[src/rtl/rv_ctrl_pkg.sv]
`default_nettype none
//----------------------------------------------------------------------------
// Module   : rv_ctrl_pkg
// Purpose  : Shared constants and types for the multicycle RV32I control
//            path. Includes opcodes, aluop encodings, datapath mux selects
//            and the control FSM state enum.
// Ports    : none (package)
// Revision : 1.0 - initial release
//----------------------------------------------------------------------------
package rv_ctrl_pkg;

   localparam int CTRL_STATE_W = 4;

   // Major opcodes recognised by the control FSM
   localparam logic [6:0] OP_LOAD   = 7'b0000011;
   localparam logic [6:0] OP_STORE  = 7'b0100011;
   localparam logic [6:0] OP_R      = 7'b0110011;
   localparam logic [6:0] OP_I      = 7'b0010011;
   localparam logic [6:0] OP_JAL    = 7'b1101111;
   localparam logic [6:0] OP_BRANCH = 7'b1100011;

   // aluop encodings, shared with alu_control
   localparam logic [1:0] ALUOP_ADD   = 2'b00;
   localparam logic [1:0] ALUOP_SUB   = 2'b01;
   localparam logic [1:0] ALUOP_FUNCT = 2'b10;

   // Memory address select
   localparam logic ADR_PC     = 1'b0;
   localparam logic ADR_ALUOUT = 1'b1;

   // ALU A select
   localparam logic [1:0] SRCA_PC    = 2'b00;
   localparam logic [1:0] SRCA_OLDPC = 2'b01;
   localparam logic [1:0] SRCA_RS1   = 2'b10;

   // ALU B select
   localparam logic [1:0] SRCB_RS2  = 2'b00;
   localparam logic [1:0] SRCB_IMM  = 2'b01;
   localparam logic [1:0] SRCB_FOUR = 2'b10;

   // Result select
   localparam logic [1:0] RES_ALUOUT  = 2'b00;
   localparam logic [1:0] RES_MEMDATA = 2'b01;
   localparam logic [1:0] RES_ALURES  = 2'b10;

   // FETCH is encoded as zero so the debug state reads 0 while in reset.
   typedef enum logic [CTRL_STATE_W-1:0] {
      S_FETCH    = 4'd0,
      S_DECODE   = 4'd1,
      S_MEMADR   = 4'd2,
      S_MEMREAD  = 4'd3,
      S_MEMWB    = 4'd4,
      S_MEMWRITE = 4'd5,
      S_EXECUTER = 4'd6,
      S_EXECUTEI = 4'd7,
      S_ALUWB    = 4'd8,
      S_JAL      = 4'd9,
      S_BEQ      = 4'd10
   } state_t;

   function automatic logic is_supported(input logic [6:0] op);
      return (op == OP_LOAD) || (op == OP_STORE) || (op == OP_R) ||
             (op == OP_I) || (op == OP_JAL) || (op == OP_BRANCH);
   endfunction

endpackage
`default_nettype wire

[src/rtl/multicycle_control_decode.sv]
`default_nettype none
//----------------------------------------------------------------------------
// Module   : multicycle_control_decode
// Purpose  : Pure combinational decoder that maps the control FSM state to
//            datapath strobes and mux selects. irwrite and the fetch PC
//            update follow mem_ready. A branch writes the PC only when
//            the zero flag is set.
// Ports    : state (in), mem_ready (in), zero (in);
//            mem_req, adrsrc, irwrite, pcwrite, regwrite, memwrite,
//            alusrca, alusrcb, resultsrc, aluop (out)
// Revision : 1.0 - initial release
//----------------------------------------------------------------------------
module multicycle_control_decode
   import rv_ctrl_pkg::*;
(
   input  logic [CTRL_STATE_W-1:0] state,
   input  logic                    mem_ready,
   input  logic                    zero,
   output logic                    mem_req,
   output logic                    adrsrc,
   output logic                    irwrite,
   output logic                    pcwrite,
   output logic                    regwrite,
   output logic                    memwrite,
   output logic [1:0]              alusrca,
   output logic [1:0]              alusrcb,
   output logic [1:0]              resultsrc,
   output logic [1:0]              aluop
);

   logic pcupdate;
   logic branch;

   always_comb begin
      mem_req   = 1'b0;
      adrsrc    = ADR_PC;
      irwrite   = 1'b0;
      pcupdate  = 1'b0;
      branch    = 1'b0;
      regwrite  = 1'b0;
      memwrite  = 1'b0;
      alusrca   = SRCA_PC;
      alusrcb   = SRCB_RS2;
      resultsrc = RES_ALUOUT;
      aluop     = ALUOP_ADD;

      case (state)
         S_FETCH: begin
            mem_req   = 1'b1;
            alusrcb   = SRCB_FOUR;
            resultsrc = RES_ALURES;
            // IR load and PC+4 commit only when the fetch actually completes
            irwrite   = mem_ready;
            pcupdate  = mem_ready;
         end
         S_DECODE: begin
            // Branch target is precomputed into ALUOut here
            alusrca = SRCA_OLDPC;
            alusrcb = SRCB_IMM;
         end
         S_MEMADR: begin
            alusrca = SRCA_RS1;
            alusrcb = SRCB_IMM;
         end
         S_MEMREAD: begin
            mem_req = 1'b1;
            adrsrc  = ADR_ALUOUT;
         end
         S_MEMWB: begin
            resultsrc = RES_MEMDATA;
            regwrite  = 1'b1;
         end
         S_MEMWRITE: begin
            mem_req  = 1'b1;
            adrsrc   = ADR_ALUOUT;
            memwrite = 1'b1;
         end
         S_EXECUTER: begin
            alusrca = SRCA_RS1;
            alusrcb = SRCB_RS2;
            aluop   = ALUOP_FUNCT;
         end
         S_EXECUTEI: begin
            alusrca = SRCA_RS1;
            alusrcb = SRCB_IMM;
            aluop   = ALUOP_FUNCT;
         end
         S_ALUWB: begin
            regwrite = 1'b1;
         end
         S_JAL: begin
            alusrca  = SRCA_OLDPC;
            alusrcb  = SRCB_FOUR;
            pcupdate = 1'b1;
         end
         S_BEQ: begin
            alusrca = SRCA_RS1;
            alusrcb = SRCB_RS2;
            aluop   = ALUOP_SUB;
            branch  = 1'b1;
         end
         default: ;  // unused encodings drive nothing
      endcase
   end

   assign pcwrite = pcupdate | (branch & zero);

endmodule
`default_nettype wire

[src/rtl/multicycle_control.sv]
`default_nettype none
//----------------------------------------------------------------------------
// Module   : multicycle_control
// Purpose  : Main control FSM of the multicycle RV32I core. Sequences the
//            datapath and produces aluop for alu_control. It also handles
//            the memory ready handshake and flags unsupported opcodes with
//            a one-cycle registered pulse.
// Ports    : clk, rst (async, active-high), opcode[6:0], zero, mem_ready (in)
//            mem_req, adrsrc, irwrite, pcwrite, regwrite, memwrite,
//            alusrca[1:0], alusrcb[1:0], resultsrc[1:0], aluop[1:0],
//            illegal_instr, state_dbg[STATE_W-1:0] (out)
// Revision : 1.0 - initial release
//----------------------------------------------------------------------------
module multicycle_control
   import rv_ctrl_pkg::*;
#(
   parameter int STATE_W = 4
) (
   input  logic               clk,
   input  logic               rst,
   input  logic [6:0]         opcode,
   input  logic               zero,
   input  logic               mem_ready,
   output logic               mem_req,
   output logic               adrsrc,
   output logic               irwrite,
   output logic               pcwrite,
   output logic               regwrite,
   output logic               memwrite,
   output logic [1:0]         alusrca,
   output logic [1:0]         alusrcb,
   output logic [1:0]         resultsrc,
   output logic [1:0]         aluop,
   output logic               illegal_instr,
   output logic [STATE_W-1:0] state_dbg
);

   state_t state;
   state_t state_next;
   logic   illegal_next;

   logic       dec_mem_req;
   logic       dec_adrsrc;
   logic       dec_irwrite;
   logic       dec_pcwrite;
   logic       dec_regwrite;
   logic       dec_memwrite;
   logic [1:0] dec_alusrca;
   logic [1:0] dec_alusrcb;
   logic [1:0] dec_resultsrc;
   logic [1:0] dec_aluop;

   always_ff @(posedge clk or posedge rst) begin
      if (rst) begin
         state         <= S_FETCH;
         illegal_instr <= 1'b0;
      end else begin
         state         <= state_next;
         illegal_instr <= illegal_next;
      end
   end

   always_comb begin
      state_next   = S_FETCH;
      illegal_next = 1'b0;
      case (state)
         S_FETCH:    state_next = mem_ready ? S_DECODE : S_FETCH;
         S_DECODE: begin
            case (opcode)
               OP_LOAD,
               OP_STORE:  state_next = S_MEMADR;
               OP_R:      state_next = S_EXECUTER;
               OP_I:      state_next = S_EXECUTEI;
               OP_JAL:    state_next = S_JAL;
               OP_BRANCH: state_next = S_BEQ;
               default:   state_next = S_FETCH;
            endcase
            illegal_next = !is_supported(opcode);
         end
         // opcode[5] separates store (1) from load (0)
         S_MEMADR:   state_next = opcode[5] ? S_MEMWRITE : S_MEMREAD;
         S_MEMREAD:  state_next = mem_ready ? S_MEMWB : S_MEMREAD;
         S_MEMWB:    state_next = S_FETCH;
         S_MEMWRITE: state_next = mem_ready ? S_FETCH : S_MEMWRITE;
         S_EXECUTER: state_next = S_ALUWB;
         S_EXECUTEI: state_next = S_ALUWB;
         S_ALUWB:    state_next = S_FETCH;
         S_JAL:      state_next = S_ALUWB;
         S_BEQ:      state_next = S_FETCH;
         default:    state_next = S_FETCH;
      endcase
   end

   multicycle_control_decode u_decode (
      .state     (state),
      .mem_ready (mem_ready),
      .zero      (zero),
      .mem_req   (dec_mem_req),
      .adrsrc    (dec_adrsrc),
      .irwrite   (dec_irwrite),
      .pcwrite   (dec_pcwrite),
      .regwrite  (dec_regwrite),
      .memwrite  (dec_memwrite),
      .alusrca   (dec_alusrca),
      .alusrcb   (dec_alusrcb),
      .resultsrc (dec_resultsrc),
      .aluop     (dec_aluop)
   );

   // FETCH still drives mem_req and the fetch selects. So every output is
   // masked while rst is high, which also blocks late writes on an abort.
   assign mem_req   = dec_mem_req  & ~rst;
   assign adrsrc    = dec_adrsrc   & ~rst;
   assign irwrite   = dec_irwrite  & ~rst;
   assign pcwrite   = dec_pcwrite  & ~rst;
   assign regwrite  = dec_regwrite & ~rst;
   assign memwrite  = dec_memwrite & ~rst;
   assign alusrca   = rst ? 2'b00 : dec_alusrca;
   assign alusrcb   = rst ? 2'b00 : dec_alusrcb;
   assign resultsrc = rst ? 2'b00 : dec_resultsrc;
   assign aluop     = rst ? 2'b00 : dec_aluop;

   assign state_dbg = STATE_W'(state);

endmodule
`default_nettype wire

[config.mk]
export PLATFORM = ihp-sg13g2
export DESIGN_NAME = multicycle_control
export DESIGN_NICKNAME = d
export VERILOG_FILES = /design/src/rtl/rv_ctrl_pkg.sv /design/src/rtl/multicycle_control_decode.sv /design/src/rtl/multicycle_control.sv
export SDC_FILE = /design/constraint.sdc
export NUM_CORES = 1
export LEC_CHECK = 0
export BUFFER_PORTS_ARGS = -buffer_cell sg13g2_buf_4
export CAP_MARGIN = 25
export CORE_AREA = 20 20 83 86
export DETAILED_ROUTE_END_ITERATION = 7
export DIE_AREA = 0 0 103 106
export GPL_TIMING_DRIVEN = 0
export MAX_ROUTING_LAYER = Metal4
export REMOVE_ABC_BUFFERS = 1
export SLEW_MARGIN = 20
export SYNTH_ARGS = -nofsm -noshare
export SYNTH_HDL_FRONTEND = slang
export SYNTH_SLANG_ARGS = --single-unit
[constraint.sdc]
create_clock -name clk -period 2.1 [get_ports clk]
set_input_delay 0.63 -clock clk [delete_from_list [all_inputs] [get_ports clk]]
set_output_delay 0.63 -clock clk [all_outputs]
set_load 0.005 [all_outputs]
# After elaboration in Yosys (flattened, before gate mapping)
# Cells that the tools add are included.
# totals
reg_bits,5
in_bits,11
out_inout_bits,19
# classes
eq_ne,16
n_mux,22
bitwise_logic,9
n_reduce_logical,17
# op_table
operator,n
4-bit case mux with 6 select lines,1
4-bit case mux with 5 select lines,1
"4-bit by 3-bit == test with 1-bit output, second input constant",4
2-bit case mux with 2 select lines,4
"7-bit by 6-bit == test with 1-bit output, second input constant",2
"7-bit == test, second input constant",2
"4-bit == test, second input constant",3
2-bit OR reduction,6
3-bit two-way mux,3
3-bit OR reduction,3
"4-bit by 2-bit == test with 1-bit output, second input constant",2
1-bit two-way mux,8
2-bit two-way mux,4
1-bit AND,7
"7-bit by 2-bit == test with 1-bit output, second input constant",1
"7-bit by 5-bit == test with 1-bit output, second input constant",1
1-bit logical OR,5
"4-bit by 1-bit == test with 1-bit output, second input constant",1
4-bit zero test,1
4-bit OR reduction,1
1-bit case mux with 2 select lines,1
1-bit zero test,1
1-bit inverter,1
1-bit bitwise OR,1

# Longest topological paths before layout
# Gate-level depths: netlist of run 1.
# logic_depth
word_depth,8
depth_mapped,5
mapped_depth_nobuf,4

# Cells and area by module
# Synthesis of run 1 repeated with hierarchy kept, for this count alone.
# hier_totals
cells_unflattened,91
hier_area_um2,1163.0
# modules_own_cells
mod,n_inst,cells_each,area_each_um2
multicycle_control,1,55,731.2
multicycle_control_decode,1,36,431.8

# Worst setup path before layout of run 1
# Ideal clock, no wire load.
# synth_path
path_kind,input port to output port
start,in rst
end,out alusrcb[1]
t_arrival_ps,1017
required_time_ps,1470
setup_slack_ps,453
cell_stages,3
n_path_buf,0
cell_sequence,inv_1 > nand2_1 > nor3_1
# synth_via
elab_chain_cells,1
# synth_rtl
element,line,text
from (decl),multicycle_control.sv:20,"input logic rst,"
2-bit two-way mux,multicycle_control.sv:119,assign alusrcb = rst ? 2'b00 : dec_alusrcb;
to (decl),multicycle_control.sv:31,"output logic [1:0] alusrcb,"
# No other way between the ends.

# Final worst setup path of run 1
# layout_path
start,in rst
end,out memwrite
# layout_via
elab_chain_cells,2
# layout_rtl
element,line,text
1-bit inverter,multicycle_control.sv:117,assign memwrite = dec_memwrite & ~rst;
1-bit AND,multicycle_control.sv:117,
to (decl),multicycle_control.sv:29,"output logic memwrite,"
# No other way between the ends.

==> results of run 1 <==
[worst min-delay path: stages, from the launching register on]
cell and delay [ps]:
dfrbpq_1 180, buf_1 120, o21ai_1 80
[what timing repair did]
action	CTS	global route
resized for setup	0	1
hold buffers	0	0
endpoints found under the setup margin	0	1
[registers in the layout (all words and copies together), names as in the netlist]
register,cells
illegal_instr,1
state_dbg,4
[synth_stat cells, drive strengths merged]
library cell  count
dfrbpq            5
nand2            10
a21o              1
and3              1
or2               1
xor2              3
nor2b             6
o21ai             7
and2              1
nand3             2
buf               4
nor2              7
a21oi             5
nand2b            6
and4              2
nor4              3
mux2              1
inv               5
nand4             1
xnor2             1
nor3              7
[power by group through the flow]
stage / registers (uW) / logic, uW / clock network, uW
floorplan: 143 / 33.5 / 0
global placement: 145 / 73.1 / 0
detailed placement: 139 / 82.6 / 0
CTS: 138 / 83.0 / 51.5
global route: 138 / 90.8 / 54.8
finish: 138 / 82.5 / 50.4
[kinds of logic (layout without fill, tap and decap cells)]
| group | Yosys count | in the layout | share of synthesized area (%) |
|---|---|---|---|
| compound gates | 13 | 13 | 12.4 |
| xor+xnor | 4 | 4 | 5.94 |
| buf+inv | 9 | 46 | 10.8 |
| flops | 5 | 5 | 25.0 |
| mux | 1 | 1 | 1.86 |
| simple gates | 47 | 47 | 44.0 |
[worst max-delay path by stage]
stage / start / end / slack [ps] / cells past startpoint
6_report: rst / memwrite / 150 / 6
5_1_grt: rst / alusrcb[1] / 50 / 6
4_1_cts: rst / alusrcb[1] / 110 / 6
3_5_place_dp: rst / alusrcb[1] / 110 / 6
3_3_place_gp: rst / alusrcb[1] / 190 / 5
2_1_floorplan: rst / alusrcb[1] / 450 / 3
[cells in the final DEF (no fill, tap or decap)]
cell type	n
buf_2	3
nand4_1	1
xnor2_1	1
buf_4	29
a21o_1	1
xor2_1	3
nand2b_1	5
nor3_1	6
nand2_2	1
o21ai_1	7
inv_2	1
a21oi_1	5
buf_1	8
nor4_1	3
nand3_1	2
and3_1	1
nand2_1	9
and4_1	2
inv_1	5
and2_1	1
nor2b_1	6
nand2b_2	1
or2_1	1
mux2_1	1
nor3_2	1
dfrbpq_1	5
nor2_1	7
[final cells by class]
cell class	count	area, um2	area share [%]
timing repair buffer	37	479	33.8
multi-input combinational	65	631	44.6
clock buffer	3	27.2	1.92
inverter	5	29.0	2.05
clock inverter	1	5.44	0.384
sequential	5	245	17.3
[routing by layer]
metal / up-vias / global-route usage (%) / share of wire (%)
Metal1: 344 / - / -
Metal2: 272 / 8.32 / 55
Metal3: 2 / 4.67 / 44
Metal4: 0 / 0 / 0.33
Metal5: - / - / 0
[stage by stage]
step                      util [%]  setup WS [ps]  hold WS, ps
after floorplan                  -            453          407
after global placement        35.0            185          479
after detailed placement      36.6            108          407
after CTS                     37.5            105          417
after global routing          37.5           51.4          459
final                         37.5            150          407
==> impl_metrics.ini, run 1 <==
[sta]
worst_pin_slew_ps = 185
finalSetupViolations = 0
finalHoldViolations = 0
maxSlewViolCount = 0
fin_skew_ps = 0.445
drv_fanout = 0
relSlewSlack_pct = 92.6
period_share_pct = 92.9
max_clock_freq_ghz = 0.513
rsz0062_at_grt = false
min_period_ps = 1950
final.setup.tns_ps = 0

[setup_path]
cpMaxStageDelayCell = buf_1
critical_path.max_stage_delay_ps = 190
reg2reg_slack_ps = 1100
crit_chain = buf_4, inv_1, buf_1, nand2_1, nor3_1, buf_4
reg2regPathDepth = 5
crit_buf_inv = 4
critPathCaptureType = primary output
start_kind = primary input
path_delay_family = buffers and inverters
r2r-start = state_dbg[0]$_DFF_PP0_
required_ps = 1470
r2r_end = state_dbg[2]$_DFF_PP0_
cp_data_arrival_time_ps = 1320
critical_path_class = primary input to primary output
cpMostUsedCell = buf_4
crit_fanout = 8

[cells_and_area]
nFillCells = 254
n_antenna_cell = 0
drive_gt1_share_pct = 31.0
fin_cells = 116
final_nets = 128
synthToLayoutAreaGrowth_pct = 44.9
stdcell_area_um2 = 1420

[die]
die_area_um2 = 10900
nWellTaps = 0
coreArea_um2 = 3770
die_x_um = 103
ios = 30
fp.dieH_um = 106
rows = 16
start_util_pct = 25.9

[job]
cap_violations = 0

[pwr]
power_density_nw_per_um2 = 191
power.switching_uw = 60.0
p_int_uw = 211
finalPower_uw = 271
combinationalPowerShare_pct = 30.5
p_seq_share_pct = 50.9
power_switching_share_pct = 22.2
max-vdd-ir-drop_v = 0.00183
pwr-share-clk_pct = 18.6
p_leak_uw = 0.154

[synthesis]
ys_ff_latch = 5
ys_warn_count = 1
synth_top_area_cell = dfrbpq_1
synthCells = 79
synth.top_cell.area_share_pct = 25.0
synth_cell_types = 25
synth_area_leaders = dfrbpq_1 25%, nand2_1 7.4%, o21ai_1 6.5%
synth_seq_area_share_pct = 25.0
postSynthAreaPerCell_um2 = 12.4
synth_area_um2 = 978

[clock_tree]
clock_path_buffers = 2
cts_root_buffer = buf_2
cts_tree = built
clkLatencyLatePin_ps = 140
htree_levels = 1
cts_made_buffers = 3
cts_num_sinks = 5
clkTransAtPathRegs_ps = 30
postCtsSetupBuffers = 0

[placed_design]
port_buffers = 29
gp_congestion = 0.679
dp_hpwl_um = 2140
placedCellCount = 112
dpl_cell_area_um2 = 1380

[grt]
grt_max_degree = 9
antenna_found_initial = 0
grt_pass1_wl_um = 3870
grt_pass1_vias = 657
grt_usage_pct = 4.37
grt_overflow = 0

[min_path]
min_to = state_dbg[2]$_DFF_PP0_
hold_start = state_dbg[3]$_DFF_PP0_
whs_path_depth = 2
hp-class = flip-flop to flip-flop

[drt]
dr_total_vias = 618
dr_wl_metal3_um = 1070
drt-metal2-wl_um = 1340
first_pass_iters = 4
via_per_inst = 5.33
dr.first_iter.drc_count = 40
wl_metal4_um = 8
ant_nets = 0
drc_errors = 0
wire_per_inst_um = 20.9
wirelength_um = 2420

[outcome]
outcome = completed
(Power assumes the default switching activity.)
==> run 2, diff against run 1 <==
--- a/config.mk
+++ b/config.mk
@@ -12,8 +12,10 @@
 export DIE_AREA = 0 0 103 106
 export GPL_TIMING_DRIVEN = 0
 export MAX_ROUTING_LAYER = Metal4
+export PLACE_DENSITY = 0.53
 export REMOVE_ABC_BUFFERS = 1
 export SLEW_MARGIN = 20
 export SYNTH_ARGS = -nofsm -noshare
 export SYNTH_HDL_FRONTEND = slang
 export SYNTH_SLANG_ARGS = --single-unit
+export TNS_END_PERCENT = 5
==> impl_metrics.ini, run 2 (same netlist as run 1, synthesis figures left out) <==
[min_path]
hold_start = state_dbg[2]$_DFF_PP0_
hp-class = flip-flop to flip-flop

[clock_tree]
hold_buffers = 0
clkLatencyLatePin_ps = 140
htree_levels = 1
clkTransAtPathRegs_ps = 40
cts_made_buffers = 3
cts_tree = built
cts_num_sinks = 5
clock_path_buffers = 2
cts_root_buffer = buf_2
cts-resized-gates = 0
postCtsSetupBuffers = 0

[drt]
wl_metal4_um = 34
via_per_inst = 5.31
dr_wl_metal3_um = 974
drt-metal2-wl_um = 1530
dr.first_iter.drc_count = 25
ant_nets = 0
dr_total_vias = 616
drc_errors = 0
first_pass_iters = 4
wire_per_inst_um = 21.9
wirelength_um = 2540

[pwr]
max-vdd-ir-drop_v = 0.00121
power_density_nw_per_um2 = 193
p_leak_uw = 0.154
finalPower_uw = 273

[sta]
final.setup.tns_ps = 0
worst_slack_ps = 113
rsz0062_at_grt = false
worst_pin_slew_ps = 194
max_clock_freq_ghz = 0.503
drv_fanout = 0
fin_skew_ps = 0.164
finalSetupViolations = 0
period_share_pct = 94.6
min_period_ps = 1990
finalHoldViolations = 0
maxSlewViolCount = 0
relSlewSlack_pct = 92.3

[die]
ios = 30
start_util_pct = 25.9
coreArea_um2 = 3770
nWellTaps = 0
fp.dieH_um = 106
rows = 16
die_area_um2 = 10900
die_x_um = 103

[setup_path]
crit_chain = buf_4, inv_1, buf_1, nand2_1, nor3_1, buf_4
start_kind = primary input
crit_fanout = 8
cpMaxStageDelayCell = buf_1
cp_data_arrival_time_ps = 1360
required_ps = 1470
critPathCaptureType = primary output
critical_path_class = primary input to primary output
r2r-start = state_dbg[1]$_DFF_PP0_
cp-startpoint = rst
cpMostUsedCell = buf_4
critical_path.max_stage_delay_ps = 180

[cells_and_area]
fin_util_pct = 37.5
final_cell_mix = 29 x buf_4, 10 x nand2_1, 8 x buf_1
final_common_cell = buf_4
largest_register_ffs = 4
final_nets = 128
nFillCells = 264
stdcell_area_um2 = 1410
n_antenna_cell = 0
synthToLayoutAreaGrowth_pct = 44.5
drive_gt1_share_pct = 30.2

[placed_design]
gp_congestion = 0.676
port_buffers = 29
dp_hpwl_um = 2180
dp_slack_ps = 103
dpl_cell_area_um2 = 1380

[grt]
grt_overflow = 0
antenna_found_initial = 0
grt_usage_pct = 4.83
grt_pass1_wl_um = 4040
grt_pass1_vias = 664
grt_max_degree = 9

[job]
cap_violations = 0

[outcome]
outcome = completed
[run 2: cell count changes in the layout (fill, tap and decap cells not counted)]
cell     previous run  this run
nand2_1             9        10
nand2_2             1         0
[run 2: routing by layer]
layer   GRT usage (%)  vias up  share of wire [%]
Metal1              -      343                  -
Metal2           9.61      267                 60
Metal4              0        0                1.3
Metal5              -        -                  0
Metal3           4.87        6                 38
[run 2: worst max-delay path: cells and delay by family]
family	cells	cell delay, ps
simple gates	2	310
buf+inv	4	410
[run 2: cell type report]
cell class                 instances  area (um2)  share of cell area [%]
clock inverter                     1        5.44                   0.385
sequential                         5         245                    17.3
multi-input combinational         65         628                    44.4
clock buffer                       3        27.2                    1.93
inverter                           5        29.0                    2.05
timing repair buffer              37         479                    33.9
[run 2: per-stage QoR]
stage	hold WS [ps]	std cells
global route	400	116
CTS	384	116
detailed placement	372	112
global placement	493	104
floorplan	407	75
finish	382	116
[run 2: worst paths after layout]
kind                                          end  slack, ps  cells past startpoint
setup / recovery                       alusrcb[1]        110                      6
hold / removal             state_dbg[3]$_DFF_PP0_        380                      2
setup reg to reg           state_dbg[2]$_DFF_PP0_       1130                      5
hold reg to reg            state_dbg[3]$_DFF_PP0_        380                      2
max in group asynchronous  state_dbg[1]$_DFF_PP0_       1160                      3
min in group asynchronous  state_dbg[2]$_DFF_PP0_        710                      2
[run 2: power by group]
group	internal, uW	switching (uW)
sequential	136	1.54
clock	29.4	23.1
combinational	45.4	37.9
total	211	62.5
==> run 3, diff against run 2 <==
--- a/config.mk
+++ b/config.mk
@@ -5,14 +5,17 @@
 export SDC_FILE = /design/constraint.sdc
 export NUM_CORES = 1
 export LEC_CHECK = 0
-export BUFFER_PORTS_ARGS = -buffer_cell sg13g2_buf_4
 export CAP_MARGIN = 25
+export CELL_PAD_IN_SITES_DETAIL_PLACEMENT = 1
+export CELL_PAD_IN_SITES_GLOBAL_PLACEMENT = 1
 export CORE_AREA = 20 20 83 86
 export DETAILED_ROUTE_END_ITERATION = 7
 export DIE_AREA = 0 0 103 106
+export DONT_BUFFER_PORTS = 1
 export GPL_TIMING_DRIVEN = 0
+export HOLD_SLACK_MARGIN = 0.02
 export MAX_ROUTING_LAYER = Metal4
-export PLACE_DENSITY = 0.53
+export PLACE_DENSITY = 0.55
 export REMOVE_ABC_BUFFERS = 1
 export SLEW_MARGIN = 20
 export SYNTH_ARGS = -nofsm -noshare
==> impl_metrics.ini, run 3 (same netlist as run 1, synthesis figures left out) <==
[outcome]
outcome = completed

[cells_and_area]
final_cell_mix = 10 x nand2_1, 8 x buf_1, 7 x nor2_1, 7 x o21ai_1
drive_gt1_share_pct = 6.90
regArea_um2 = 245
synthToLayoutAreaGrowth_pct = 1.48
n_antenna_cell = 0
stdcell_area_um2 = 992
fin_cells = 87
nFillCells = 300
largest_register_ffs = 4
multiInputGateArea_um2 = 628
final_common_cell = nand2_1
final_nets = 99

[drt]
via_per_inst = 6.02
dr_total_vias = 524
ant_nets = 0
first_pass_iters = 4
wl_metal4_um = 5
wirelength_um = 2510
wire_per_inst_um = 28.8
dr_wl_metal3_um = 953
drc_errors = 0
dr.first_iter.drc_count = 43
drt-metal2-wl_um = 1550

[sta]
max_clock_freq_ghz = 0.539
finalSetupViolations = 0
worst_pin_slew_ps = 220
relSlewSlack_pct = 91.2
maxSlewViolCount = 0
min_period_ps = 1850
period_share_pct = 88.3
finalHoldViolations = 0
rsz0062_at_grt = false
drv_fanout = 0
worst_slack_ps = 246
fin_skew_ps = 0.274
final.setup.tns_ps = 0

[clock_tree]
cts_root_buffer = buf_2
clkLatencyLatePin_ps = 140
cts_made_buffers = 3
clkTransAtPathRegs_ps = 30
cts_num_sinks = 5
htree_levels = 1
cts_tree = built
cts-resized-gates = 0
hold_buffers = 0
clock_path_buffers = 2
postCtsSetupBuffers = 0

[pwr]
p_seq_share_pct = 57.3
max-vdd-ir-drop_v = 0.00141
pwr-share-clk_pct = 21.7
combinationalPowerShare_pct = 20.9
power.switching_uw = 54.6
p_int_uw = 185
power_switching_share_pct = 22.7
power_density_nw_per_um2 = 242
p_leak_uw = 0.166

[placed_design]
gp_congestion = 0.614
dpl_cell_area_um2 = 960
dp_hpwl_um = 2170
placedCellCount = 83
port_buffers = 0
dp_slack_ps = 252

[setup_path]
crit_fanout = 8
cp_data_arrival_time_ps = 1220
critPathCaptureType = primary output
start_kind = primary input
reg2reg_slack_ps = 1100
endpoint = alusrcb[1]
r2r-start = state_dbg[1]$_DFF_PP0_
r2r_end = state_dbg[2]$_DFF_PP0_
reg2regPathDepth = 5
cp-startpoint = rst
critical_path_class = primary input to primary output
required_ps = 1470

[grt]
grt_pass1_vias = 546
grt_overflow = 0
grt_max_degree = 9
grtUsagemetal2_pct = 9.38
antenna_found_initial = 0
grt_pass1_wl_um = 3870
grt-busiest-layer = Metal2
use_metal4_pct = 0
use_metal3_pct = 4.51
grt_usage_pct = 4.62

[die]
rows = 16
ios = 30
start_util_pct = 25.9
die_x_um = 103
coreArea_um2 = 3770
nWellTaps = 0
die_area_um2 = 10900
fp.dieH_um = 106

[min_path]
hold_start = state_dbg[3]$_DFF_PP0_
hp-class = flip-flop to flip-flop

[job]
cap_violations = 0
-- run 3: cell types whose count changed in the layout (fill, tap and decap cells not counted), sizes merged --
cell / previous run / this run
buf: 40 / 11
-- run 3: per-layer routing --
layer   part of all wire (%)  vias to the layer above
Metal5                     0                        -
Metal4                  0.20                        0
Metal1                     -                      285
Metal2                    62                      237
Metal3                    38                        2
-- run 3: per-stage QoR --
step | total power (uW) | hold slack, ps | utilization [%]
6_report | 240 | 424 | 26.3
5_1_grt | 254 | 474 | 26.3
4_1_cts | 243 | 444 | 26.3
3_5_place_dp | 191 | 430 | 25.4
3_3_place_gp | 187 | 496 | 23.9
2_1_floorplan | 177 | 407 | -
-- run 3: worst max-delay path, stage by stage --
cell	delay (ps)
inv_1	40
buf_1	180
nand2_1	190
nor3_1	190
-- run 3: layout make-up --
| class | instances | area share (%) |
|---|---|---|
| clock buffer | 3 | 2.74 |
| inverter | 5 | 2.93 |
| sequential | 5 | 24.7 |
| clock inverter | 1 | 0.548 |
| timing repair buffer | 8 | 5.85 |
| multi-input combinational | 65 | 63.3 |
-- run 3: worst min-delay path by stage --
stage | end | depth (start not counted) | slack (ps)
after CTS | state_dbg[2]$_DFF_PP0_ | 2 | 440
after global placement | state_dbg[2]$_DFF_PP0_ | 1 | 500
after floorplan | state_dbg[3]$_DFF_PP0_ | 2 | 410
final | state_dbg[2]$_DFF_PP0_ | 2 | 420
after detailed placement | state_dbg[2]$_DFF_PP0_ | 2 | 430
after global routing | state_dbg[2]$_DFF_PP0_ | 2 | 470
-- run 3: power by group through the flow --
| stage | Combinational, uW | Clock [uW] | Sequential [uW] |
|---|---|---|---|
| 2_1_floorplan | 33.5 | 0 | 143 |
| 3_3_place_gp | 40.2 | 0 | 147 |
| 3_5_place_dp | 51.2 | 0 | 139 |
| 4_1_cts | 51.5 | 53.2 | 138 |
| 5_1_grt | 57.9 | 57.8 | 138 |
| 6_report | 50.2 | 52.2 | 138 |
